File: src/rtl/memory_game_pkg.sv
// rtl/memory_game_pkg.sv - shared types and card layout for the memory game engine
package memory_game_pkg;

  typedef enum logic [1:0] {PICK1, PICK2, SHOW, DONE} state_t;

  typedef logic [2:0] symbol_t;

  typedef struct packed {
    logic [1:0] row;
    logic [1:0] col;
  } pos_t;

  localparam int NUM_PAIRS = 8;

  // Bit positions inside the packed button vector
  localparam int BTN_UP     = 0;
  localparam int BTN_DOWN   = 1;
  localparam int BTN_LEFT   = 2;
  localparam int BTN_RIGHT  = 3;
  localparam int BTN_SELECT = 4;

  localparam symbol_t CARD_SYMBOL [0:3][0:3] = '{
    '{3'd0, 3'd1, 3'd2, 3'd3},
    '{3'd3, 3'd1, 3'd4, 3'd0},
    '{3'd5, 3'd6, 3'd6, 3'd5},
    '{3'd7, 3'd4, 3'd2, 3'd7}
  };

  function automatic symbol_t symbol_at(input pos_t p);
    return CARD_SYMBOL[p.row][p.col];
  endfunction

endpackage

File: src/rtl/btn_edge_detect.sv
// rtl/btn_edge_detect.sv - rising-edge press detector for the player buttons
module btn_edge_detect #(
  parameter int WIDTH = 5
) (
  input  logic             clk,
  input  logic             rst,
  input  logic [WIDTH-1:0] btn_in,
  output logic [WIDTH-1:0] press
);

  logic [WIDTH-1:0] prev_q;
  logic [WIDTH-1:0] prev_d;

  assign prev_d = btn_in;

  // Previous sample resets high so a button held through reset cannot fire
  always_ff @(posedge clk) begin
    if (rst) begin
      prev_q <= '1;
    end else begin
      prev_q <= prev_d;
    end
  end

  assign press = btn_in & ~prev_q;

endmodule

File: src/rtl/memory_game_controller.sv
// rtl/memory_game_controller.sv - cursor, card opening and pair matching engine
module memory_game_controller
  import memory_game_pkg::*;
#(
  parameter int MISMATCH_DELAY = 25_000_000
) (
  input  logic       clk,
  input  logic       rst,
  input  logic       btn_up,
  input  logic       btn_down,
  input  logic       btn_left,
  input  logic       btn_right,
  input  logic       btn_select,
  output logic       open_cards [0:3][0:3],
  output logic [1:0] current_x,
  output logic [1:0] current_y,
  output logic [3:0] pairs_found,
  output logic [7:0] moves,
  output logic       busy,
  output logic       game_over
);

  localparam int TIMER_W = $clog2(MISMATCH_DELAY) + 1;

  state_t             state_q, state_d;
  pos_t               cursor_q, cursor_d;
  pos_t               first_q, first_d;
  pos_t               second_q, second_d;
  logic               first_v_q, first_v_d;
  logic               second_v_q, second_v_d;
  logic [0:3][0:3]    matched_q, matched_d;
  logic [3:0]         pairs_q, pairs_d;
  logic [7:0]         moves_q, moves_d;
  logic [TIMER_W-1:0] timer_q, timer_d;
  logic [4:0]         press;
  logic               cursor_open;

  btn_edge_detect #(.WIDTH(5)) u_edge (
    .clk    (clk),
    .rst    (rst),
    .btn_in ({btn_select, btn_right, btn_left, btn_down, btn_up}),
    .press  (press)
  );

  always_comb begin
    for (int r = 0; r < 4; r++) begin
      for (int c = 0; c < 4; c++) begin
        open_cards[r][c] = matched_q[r][c]
          | (first_v_q  && first_q.row  == 2'(r) && first_q.col  == 2'(c))
          | (second_v_q && second_q.row == 2'(r) && second_q.col == 2'(c));
      end
    end
  end

  assign cursor_open = open_cards[cursor_q.row][cursor_q.col];

  always_comb begin
    state_d    = state_q;
    cursor_d   = cursor_q;
    first_d    = first_q;
    second_d   = second_q;
    first_v_d  = first_v_q;
    second_v_d = second_v_q;
    matched_d  = matched_q;
    pairs_d    = pairs_q;
    moves_d    = moves_q;
    timer_d    = timer_q;
    case (state_q)
      PICK1, PICK2: begin
        if (press[BTN_UP] && !press[BTN_DOWN]) begin
          cursor_d.row = cursor_q.row - 2'd1;
        end else if (press[BTN_DOWN] && !press[BTN_UP]) begin
          cursor_d.row = cursor_q.row + 2'd1;
        end
        if (press[BTN_LEFT] && !press[BTN_RIGHT]) begin
          cursor_d.col = cursor_q.col - 2'd1;
        end else if (press[BTN_RIGHT] && !press[BTN_LEFT]) begin
          cursor_d.col = cursor_q.col + 2'd1;
        end
        // Select uses the pre-move cursor position
        if (press[BTN_SELECT] && !cursor_open) begin
          if (state_q == PICK1) begin
            first_d   = cursor_q;
            first_v_d = 1'b1;
            state_d   = PICK2;
          end else begin
            second_d   = cursor_q;
            second_v_d = 1'b1;
            if (moves_q != 8'hFF) begin
              moves_d = moves_q + 8'd1;
            end
            if (symbol_at(first_q) == symbol_at(cursor_q)) begin
              matched_d[first_q.row][first_q.col]   = 1'b1;
              matched_d[cursor_q.row][cursor_q.col] = 1'b1;
              first_v_d  = 1'b0;
              second_v_d = 1'b0;
              pairs_d    = pairs_q + 4'd1;
              state_d    = (pairs_q == 4'(NUM_PAIRS - 1)) ? DONE : PICK1;
            end else begin
              timer_d = TIMER_W'(MISMATCH_DELAY - 1);
              state_d = SHOW;
            end
          end
        end
      end
      SHOW: begin
        if (timer_q == '0) begin
          first_v_d  = 1'b0;
          second_v_d = 1'b0;
          state_d    = PICK1;
        end else begin
          timer_d = timer_q - TIMER_W'(1);
        end
      end
      DONE: begin
        if (press[BTN_SELECT]) begin
          state_d    = PICK1;
          cursor_d   = '0;
          first_d    = '0;
          second_d   = '0;
          first_v_d  = 1'b0;
          second_v_d = 1'b0;
          matched_d  = '0;
          pairs_d    = '0;
          moves_d    = '0;
          timer_d    = '0;
        end
      end
      default: state_d = PICK1;
    endcase
  end

  always_ff @(posedge clk) begin
    if (rst) begin
      state_q    <= PICK1;
      cursor_q   <= '0;
      first_q    <= '0;
      second_q   <= '0;
      first_v_q  <= 1'b0;
      second_v_q <= 1'b0;
      matched_q  <= '0;
      pairs_q    <= '0;
      moves_q    <= '0;
      timer_q    <= '0;
    end else begin
      state_q    <= state_d;
      cursor_q   <= cursor_d;
      first_q    <= first_d;
      second_q   <= second_d;
      first_v_q  <= first_v_d;
      second_v_q <= second_v_d;
      matched_q  <= matched_d;
      pairs_q    <= pairs_d;
      moves_q    <= moves_d;
      timer_q    <= timer_d;
    end
  end

  assign current_x   = cursor_q.col;
  assign current_y   = cursor_q.row;
  assign pairs_found = pairs_q;
  assign moves       = moves_q;
  assign busy        = (state_q == SHOW);
  assign game_over   = (state_q == DONE);

endmodule

File: config.mk
export PLATFORM = asap7
export DESIGN_NAME = memory_game_controller
export DESIGN_NICKNAME = d
export VERILOG_FILES = /design/src/rtl/memory_game_pkg.sv /design/src/rtl/btn_edge_detect.sv /design/src/rtl/memory_game_controller.sv
export SDC_FILE = /design/constraint.sdc
export NUM_CORES = 1
export LEC_CHECK = 0
export ABC_AREA = 1
export ABC_CLOCK_PERIOD_IN_PS = 840
export BUFFER_PORTS_ARGS = -buffer_cell BUFx3_ASAP7_75t_R
export CAP_MARGIN = 40
export CORE_MARGIN = 2
export CORE_UTILIZATION = 35
export CORNER = BC
export CTS_CLUSTER_DIAMETER = 8
export DETAILED_ROUTE_END_ITERATION = 10
export PLACE_DENSITY_LB_ADDON = 0.1
export SLEW_MARGIN = 10
export SYNTH_ARGS = -nofsm -noshare
export SYNTH_HDL_FRONTEND = slang
export SYNTH_SLANG_ARGS = --single-unit
File: constraint.sdc
# times in ps, capacitances in fF
create_clock -name clk -period 840 [get_ports clk]
set_input_delay 84 -clock clk [delete_from_list [all_inputs] [get_ports clk]]
set_output_delay 84 -clock clk [all_outputs]
set_load 2 [all_outputs]
==> results of run 1 <==
[kinds of logic after synthesis]
| group | after synthesis | share of synthesized area |
|---|---|---|
| AO/OA/AOI/OAI | 231 | 0.287 |
| XOR/XNOR | 17 | 0.0308 |
| buffers and inverters | 121 | 0.0941 |
| flip-flops | 75 | 0.245 |
| AND/OR/NAND/NOR | 306 | 0.343 |
[cell usage after synthesis (all sizes together)]
cell type / n / area [um^2]
AOI211: 4 / 0.700
AO21: 49 / 4.29
NOR2: 115 / 11.7
NAND2: 87 / 8.02
XNOR2: 8 / 1.30
OR4: 1 / 0.102
AND2: 50 / 4.37
OR2: 6 / 0.525
OA21: 19 / 1.94
INV: 86 / 4.17
DFFHQN: 75 / 21.9
OAI22: 2 / 0.292
AO32: 1 / 0.117
AND4: 2 / 0.204
NAND3: 19 / 3.31
AND3: 23 / 2.01
OA211: 11 / 1.28
AO221: 5 / 0.729
BUF: 35 / 4.24
AOI21: 44 / 5.13
XOR2: 9 / 1.46
NOR3: 3 / 0.481
OAI21: 96 / 11.2
[sequential cells by signal, summed over array words and instances, names as in the netlist, 4 cells and up]
name / cells
u_edge.prev_q: 5
matched_q: 16
second_q: 4
timer_q: 26
first_q: 4
moves: 8
pairs_found: 4
[metal layers]
layer	routed length (um)	GRT usage	vias to the layer above	share of wire
M4	61	0.0115	41	0.032
M1	-	-	2476	-
M7	0	0	-	0
M2	823	0.132	3420	0.43
M6	0	0	0	0
M3	1000	0.124	152	0.52
M5	42	0.0134	0	0.022
[metrics by stage]
stage	instances	hold WS, ps	total power, W	worst slack (ps)
after CTS	890	36.9	0.000392	376
after floorplan	750	35.2	0.000280	566
after global placement	872	36.4	0.000289	382
after detailed placement	874	36.7	0.000289	375
final	890	37.3	0.000390	376
after global routing	890	38.1	0.000401	350
[power by group through the flow]
stage | Sequential, W | Clock, W | Combinational [W]
global placement | 0.000156 | 0 | 0.000133
finish | 0.000150 | 0.000106 | 0.000133
detailed placement | 0.000156 | 0 | 0.000133
floorplan | 0.000151 | 0 | 0.000129
global route | 0.000151 | 0.000111 | 0.000139
CTS | 0.000151 | 0.000107 | 0.000134
[worst max path at each step]
stage	depth (start not counted)	endpoint	from	slack (ps)
after floorplan	14	timer_q[22]$_SDFFE_PP0P_	first_q[2]$_SDFFE_PP0P_	566
after global placement	7	timer_q[8]$_SDFFE_PP0P_	state_q[1]$_SDFFE_PP0P_	382
after detailed placement	7	timer_q[10]$_SDFFE_PP0P_	state_q[1]$_SDFFE_PP0P_	375
after CTS	7	timer_q[10]$_SDFFE_PP0P_	state_q[1]$_SDFFE_PP0P_	376
after global routing	7	timer_q[17]$_SDFFE_PP0P_	state_q[1]$_SDFFE_PP0P_	350
final	7	timer_q[17]$_SDFFE_PP0P_	state_q[1]$_SDFFE_PP0P_	376
[critical path: stages (launching register included)]
cell and delay [ps]:
DFFHQNx1 91, NOR2x1 97, INVx1 86, NOR2x1 32, INVx1 25, NAND3x2 48
AND2x2 42, NOR2x2 7
[final cells by class]
type                    count  area [um^2]  area share
clock buffers              12         1.59      0.0168
clock inverters             4        0.350     0.00371
inverters                  86         4.17      0.0442
multi-input cells         554         59.2       0.627
flip-flops and latches     75         21.9       0.232
well taps                 116         3.38      0.0358
repair buffers             43         3.88      0.0411
==> impl_results.md, run 1 <==
- WL per Instance: approximately 2.2 um
- Startpoint Class: flip-flop
- Net count after synthesis: ~760
- Comb power frac: 0.342
- Clk sinks: between 70 and 80
- Drt total wl: 1.93 mm
- Power density over the cells: 4130 nW/um^2
- YS warnings: 1
- Clock transition at path regs: ~22 ps
- Post-DP HPWL: about 1.5 mm
- Worst r2r path cells: 7
- R2R Setup Slk: between 300 and 400 ps
- Die Width: approximately 20 um
- Hold depth: 1
- Crit end category: flip-flop
- Core area: about 250 um^2
- Slew at the pin closest to its max-slew limit: 174 ps
- 1st-pass router iterations: 4
- Synth Instances: between 700 and 800
- Final GP Congestion: between 0.5 and 0.6
- CTS Hold Bufs: 0
- Pint: 0.000244 W
- H-tree levels: 3
- Final hold viol count: 0
- Via count: between 6000 and 7000
- Hold EP: matched_q[9]$_SDFFE_PP0P_
- Synth unique cells: 38
- # resized after CTS: 0
- DRC violations left: 0
- TritonCTS Buffers: 9
- Die area: approximately 400 um^2
- Largest net degree at the start of global routing: a little under 50
- Post-layout utilization of the core: 0.378
- WP data arrival: approximately 500 ps
- Critical path type: flip-flop to flip-flop
- Switching share of total power: 0.373
- Vias per inst: 6.84
- Slew HR: 0.455
- # port buffers: 40
- Cell area after synthesis: roughly 89 um^2
- Root Driver: BUFx4
- Synth Register Bits: 75
- Fmax: between 2000 and 2500 MHz
- Total setup buffers inserted after CTS: 0
- Pleak: about 62 nW
- Switch Pwr: between 0.0001 and 0.00015 W
- Type of the worst min-delay path: flip-flop to flip-flop
- CP required: roughly 880 ps
- Mean Syn Cell Area: between 0.1 and 0.15 um^2
- Fin crit share: 0.552
- CTS max path bufs: 2
- R2r endpoint: timer_q[17]$_SDFFE_PP0P_
- Crit Reg-Reg Startpoint: state_q[1]$_SDFFE_PP0P_
- DP Area: between 90 and 100 um^2
- Status: completed
- Global-route usage over all layers: 0.0582
- # diodes: 0
- I/O pin count: slightly above 40
- Clock Latency Late Sink: 50 ps
- Hold_sp: matched_q[9]$_SDFFE_PP0P_
- Max-slew violation count: 0
- Routed Antenna Nets: 0
- Row Count: between 50 and 60
- RSZ-0062 raised after global routing: no
- Seq pwr share: 0.386
- Fillers: between 1000 and 1500
- Die Ht: 20.0 um
- GR Overflow Total: 0
- Initial drt markers: 94
- Max Fanout on Critical Path: 48
- Most frequent cells in the layout: OAI21x1 (96), NOR2x1 (87), NAND2x1 (80)
- First-pass GRT wire length: 3.07 mm
- Initial core utilization: 0.359
- Max Cap Viol: 0
- Final non-filler cell area: between 90 and 100 um^2
- Worst VDD drop: 0.00121 V
- Layout area overhead: 5.54%
- Share of cells above drive strength 1: 0.273
- Nets: 776
- Register area share after synthesis: 0.245
- Clock power frac: 0.272
- Vias in the first global route: around 5800
- Minimum clock period: between 400 and 500 ps
- Clock Skews: between 4 and 5 ps
- CTS tree: done
- Commonest non-fill, non-tap cell in the layout: OAI21x1
- Setup violators final: 0
- Sum Neg Setup Slack: 0 ps
Power figures use the tool's default switching activity.
==> run 2: changes to the inputs <==
ABC_AREA = 0   (was 1)
ABC_CLOCK_PERIOD_IN_PS = 469   (was 840)
clock period = 469 ps   (was 840 ps; I/O delays follow)
==> impl_results.md, run 2 <==
- Slew HR: 0.595
- Clock Latency Late Sink: 51 ps
- CP required: ~500 ps
- Layout area overhead: 6.99%
- Initial drt markers: between 150 and 200
- Largest net degree at the start of global routing: 50
- Routed Antenna Nets: 0
- First-pass GRT wire length: 3.03 mm
- Inst Count DP: about 760
- TritonCTS Buffers: 9
- WP data arrival: about 430 ps
- Max-slew violation count: 0
- Synth area leader: DFFHQNx1
- Vias in the first global route: approximately 5600
- Biggest register: timer_q
- Die area: between 300 and 400 um^2
- Row Count: 54
- Vias per inst: 8.00
- Main synth FF type: DFFHQNx1
- Most frequent cells in the layout: INVx1 (76), DFFHQNx1 (75), AND3x1 (60)
- Clock transition at path regs: between 20 and 25 ps
- Die Ht: between 15 and 20 um
- YS warnings: 1
- Max Cap Viol: 0
- Slew at the pin closest to its max-slew limit: about 130 ps
- Mean Syn Cell Area: 0.117 um^2
- Share of cells above drive strength 1: 0.268
- Max FFs per register: 26
- Synth Register Bits: 75
- Core area: roughly 210 um^2
- WL per Instance: ~2.6 um
- Global-route usage over all layers: 0.0671
- Critical path's slowest cell: DFFHQNx1
- I/O pin count: 41
- Net count after synthesis: 655
- Pwr Total: between 0.0005 and 0.0006 W
- DRC violations left: 0
- Sum Neg Setup Slack: 0 ps
- Pleak: about 57 nW
- Synth Instances: approximately 650
- Max incr delay on CP: 76 ps
- Commonest non-fill, non-tap cell in the layout: INVx1
- Via count: approximately 6200
- Post-DP HPWL: about 1.4 mm
- Clock Skews: 5.63 ps
- Fin crit share: 0.823
- Non-Filler Instances: 772
- # diodes: 0
- Critical path type: flip-flop to flip-flop
- Worst VDD drop: 0.00208 V
- Final non-filler cell area: between 80 and 90 um^2
- Drt total wl: between 1.5 and 2 mm
- GR Overflow Total: 0
- Startpoint Class: flip-flop
- DP Area: approximately 80 um^2
- RSZ-0062 raised after global routing: no
- Initial core utilization: 0.355
- Max Fanout on Critical Path: 30
- Synth top cells by count: INVx1 (76), DFFHQNx1 (75), AND3x1 (60)
- Critical Path Most Common Cell: OR4x1
- Type of the worst min-delay path: input pin to flip-flop
- 1st-pass router iterations: 4
- Crit end category: flip-flop
- Fillers: 1114
- Die Width: about 19 um
- Fmax: around 2600 MHz
- # port buffers: 40
- H-tree levels: 3
- Clk sinks: 75
- # resized after CTS: 0
- Asr flop ratio synth: 0
- Share of the synthesized area in the top cell type: 0.287
- Register area share after synthesis: 0.287
- CTS max path bufs: 2
- Cell area after synthesis: ~76 um^2
- Synth top area cells: DFFHQNx1 (29%), AND3x1 (6.9%), OR4x1 (4.8%)
- Most common cell in the synthesized netlist: INVx1
- Final hold viol count: 0
- Setup violators final: 0
- Minimum clock period: 386 ps
- Total setup buffers inserted after CTS: 0
- Nets: roughly 670
- Power density over the cells: around 6400 nW/um^2
- Final GP Congestion: about 0.6
- CP cell instances: INVx2 -> OA211x2 -> AO221x1 -> OR4x1 -> AND2x2 -> OR4x1 -> OAI21x1 -> BUFx6f -> AO21x1 -> AND4x1
- Root Driver: BUFx4
- CTS Hold Bufs: 0
- Synth unique cells: 38
- CTS tree: done
- Status: completed
-- run 2: path summary, 6_finish.rpt --
path | endpoint | startpoint | depth (start not counted) | slack, ps
worst min-delay path | u_edge.prev_q[3]$_SDFF_PP1_ | btn_right | 2 | 10
worst min register to register | timer_q[25]$_SDFFE_PP0P_ | timer_q[25]$_SDFFE_PP0P_ | 1 | 36
worst max register to register | matched_q[14]$_SDFFE_PP0P_ | current_y[0]$_SDFFE_PP0P_ | 10 | 83
worst max-delay path | matched_q[14]$_SDFFE_PP0P_ | current_y[0]$_SDFFE_PP0P_ | 10 | 83
-- run 2: where the power goes --
part	leakage [nW]	internal, W	switching, W
combinational	43.8	0.0000381	0.0000528
clock	1.48	0.0000833	0.0000990
sequential	12.2	0.000244	0.00000735
-- run 2: cells by family after synthesis --
logic type	count (synthesis)	share of synthesized area
buffers and inverters	127	0.0971
AOI/OAI and AO/OA	146	0.227
xor gates and xnor gates	11	0.0232
DFF	75	0.287
and+or+nand+nor	289	0.365
-- run 2: metrics by stage --
step           setup slack, ps  hold slack (ps)  utilization
2_1_floorplan              174             34.7            -
4_1_cts                   90.4             8.18        0.380
5_1_grt                   76.2             6.80        0.380
3_3_place_gp              91.6             36.2        0.372
6_report                  82.8             10.5        0.380
3_5_place_dp              89.5             36.2        0.372
-- run 2: metal layers --
metal,up-vias,GRT usage,share of wire,wire length [um]
M2,3435,0.153,0.41,801
M7,-,0,0,0
M6,0,0,0,0
M1,2376,-,-,-
M3,318,0.143,0.51,999
M5,0,0.0164,0.024,47
M4,48,0.0110,0.063,125
-- run 2: worst max-delay path: cells and delay by family (launching register included) --
kind / cells / cell delay, ps
flip-flops: 1 / 76
AO/OA/AOI/OAI: 4 / 119
buffers and inverters: 2 / 61
AND/OR/NAND/NOR: 4 / 101
-- run 2: cell type report --
class                           count  area, um^2  share of cell area
Inverter                           80        3.56              0.0437
Sequential cell                    75        21.9               0.269
Tap cell                          108        3.15              0.0387
Clock buffer                       11        1.43              0.0175
Timing Repair Buffer               47        4.17              0.0512
Multi-Input combinational cell    446        46.9               0.575
Clock inverter                      5       0.408             0.00501
==> run 3: changes to the inputs <==
ABC_AREA = 1   (was 0)
ABC_CLOCK_PERIOD_IN_PS = 410   (was 469)
clock period = 410 ps   (was 469 ps; I/O delays follow)
==> impl_results.md, run 3 (synthesized netlist as in run 1, its figures left out) <==
- Status: completed
- M2 Wirelength: around 800 um
- I/O pin count: 41
- TritonCTS Buffers: 9
- Pint: between 0.0005 and 0.0006 W
- Drt total wl: 2.00 mm
- Setup WS pre-CTS: between 50 and 60 ps
- Switching share of total power: 0.344
- DP Area: approximately 93 um^2
- Non-Filler Instances: roughly 900
- Initial drt markers: around 160
- M3 wire len: 1.01 mm
- 1st-pass router iterations: 5
- Vias in the first global route: between 5000 and 6000
- Die Ht: about 20 um
- Slew HR: 0.597
- Max Cap Viol: 0
- H-tree levels: 3
- Global-route usage over all layers: 0.0601
- Hold depth: 2
- Initial core utilization: 0.359
- DRC violations left: 0
- Commonest non-fill, non-tap cell in the layout: OAI21x1
- Power density over the cells: 8800 nW/um^2
- Minimum clock period: between 300 and 400 ps
- Total setup buffers inserted after CTS: 0
- Core area: about 250 um^2
- Die area: ~400 um^2
- Worst VDD drop: roughly 0.0040 V
- Clock power frac: 0.311
- Fillers: between 1000 and 1500
- Startpoint Class: flip-flop
- Critical path type: flip-flop to flip-flop
- Final hold viol count: 0
- Setup violators final: 0
- CTS tree: done
- Nets: between 700 and 800
- CTS Hold Bufs: 0
- Layout area overhead: 6.91%
- Root Driver: BUFx4
- Crit Reg-Reg Startpoint: first_q[1]$_SDFFE_PP0P_
- Inst Count DP: a little under 900
- Hold EP: u_edge.prev_q[1]$_SDFF_PP1_
- Slew at the pin closest to its max-slew limit: between 100 and 150 ps
- R2R Setup Slk: around 53 ps
- Worst r2r path cells: 13
- R2r endpoint: timer_q[13]$_SDFFE_PP0P_
- WL per Instance: between 2 and 2.5 um
- Seq pwr share: 0.363
- Max FFs per register: 26
- Hold_sp: btn_down
- Row Count: 58
- Share of cells above drive strength 1: 0.279
- CTS max path bufs: 2
- Sum Neg Setup Slack: 0 ps
- Final non-filler cell area: roughly 96 um^2
- WP data arrival: around 400 ps
- Fin crit share: 0.870
- Largest net degree at the start of global routing: 39
- Max-slew violation count: 0
- CP required: 451 ps
- Clock Latency Late Sink: between 40 and 50 ps
- Slack of the critical path: 53.4 ps
- Clock transition at path regs: 20 ps
- Max Fanout on Critical Path: 20
- Vias per inst: 6.89
- Via count: approximately 6200
- Post-DP HPWL: approximately 1.5 mm
- Routed Antenna Nets: 0
- Clock Skews: about 3.3 ps
- Die Width: around 20 um
- # diodes: 0
- Biggest register: timer_q
- Most frequent cells in the layout: OAI21x1 (96), NOR2x1 (87), NAND2x1 (80)
- Crit end category: flip-flop
- Comb power frac: 0.326
- M4 wire len: between 90 and 100 um
- Clk sinks: 75
- GR Overflow Total: 0
- Type of the worst min-delay path: input pin to flip-flop
- Pleak: between 60 and 70 nW
- # resized after CTS: 0
- First-pass GRT wire length: around 3.1 mm
- # port buffers: 40
- Switch Pwr: between 0.0002 and 0.0003 W
- Final GP Congestion: a little under 0.6
- RSZ-0062 raised after global routing: no
- Fmax: about 2800 MHz
-- run 3: cell types whose count changed in the layout (fill, tap and decap cells not counted), moves of 20 or more --
cell / change
OAI21x1: +87
NOR2x1: +59
NAND2x1: +49
AND3x1: -37
OR4x1: -35
AOI21x1: +30
AND4x1: -29
NOR2x2: +27
OR3x1: -21
AO21x1: +20
-- run 3: worst max-delay path by stage --
stage / slack (ps) / to / start / depth (start not counted)
global route: 39 / timer_q[13]$_SDFFE_PP0P_ / first_q[1]$_SDFFE_PP0P_ / 13
detailed placement: 59 / timer_q[18]$_SDFFE_PP0P_ / first_q[1]$_SDFFE_PP0P_ / 13
finish: 53 / timer_q[13]$_SDFFE_PP0P_ / first_q[1]$_SDFFE_PP0P_ / 13
floorplan: 136 / timer_q[22]$_SDFFE_PP0P_ / first_q[2]$_SDFFE_PP0P_ / 14
CTS: 60 / timer_q[11]$_SDFFE_PP0P_ / first_q[1]$_SDFFE_PP0P_ / 13
global placement: 62 / timer_q[17]$_SDFFE_PP0P_ / first_q[1]$_SDFFE_PP0P_ / 13
-- run 3: per-stage QoR --
| step | util | power (W) | hold WS, ps |
|---|---|---|---|
| global route | 0.383 | 0.000867 | 1.33 |
| finish | 0.383 | 0.000842 | 5.08 |
| detailed placement | 0.374 | 0.000591 | 36.6 |
| floorplan | - | 0.000573 | 35.2 |
| CTS | 0.383 | 0.000847 | 2.06 |
| global placement | 0.374 | 0.000590 | 36.4 |
-- run 3: routing by layer --
metal,global-route usage,up-vias,part of all wire
M1,-,2492,-
M2,0.131,3410,0.41
M3,0.126,215,0.51
M4,0.0133,59,0.046
M5,0.0187,2,0.036
M6,0,0,0
M7,0,-,0
-- run 3: power groups by stage --
stage | combinational (W) | sequential [W] | clock, W
3_5_place_dp | 0.000275 | 0.000316 | 0
2_1_floorplan | 0.000264 | 0.000309 | 0
5_1_grt | 0.000287 | 0.000306 | 0.000274
4_1_cts | 0.000276 | 0.000305 | 0.000266
6_report | 0.000275 | 0.000305 | 0.000262
3_3_place_gp | 0.000274 | 0.000316 | 0
-- run 3: layout make-up --
type / instances / area, um^2 / area share
Multi-Input combinational cell: 554 / 59.2 / 0.619
Timing Repair Buffer: 51 / 4.64 / 0.0485
Inverter: 86 / 4.17 / 0.0436
Clock buffer: 14 / 2.33 / 0.0244
Sequential cell: 75 / 21.9 / 0.229
Clock inverter: 1 / 0.0729 / 0.000762
Tap cell: 116 / 3.38 / 0.0354
-- run 3: worst max-delay path, cell delays in order, from the launching register on --
cell,delay [ps]
DFFHQNx1,69
NAND2x1,37
INVx3,18
NAND2x1,15
NOR2x1,12
OAI21x1,12
NAND2x1,10
OAI21x1,14
NAND2x1,10
OAI21x1,45
NAND3x2,33
BUFx6f,28
AND2x2,24
NOR2x2,7
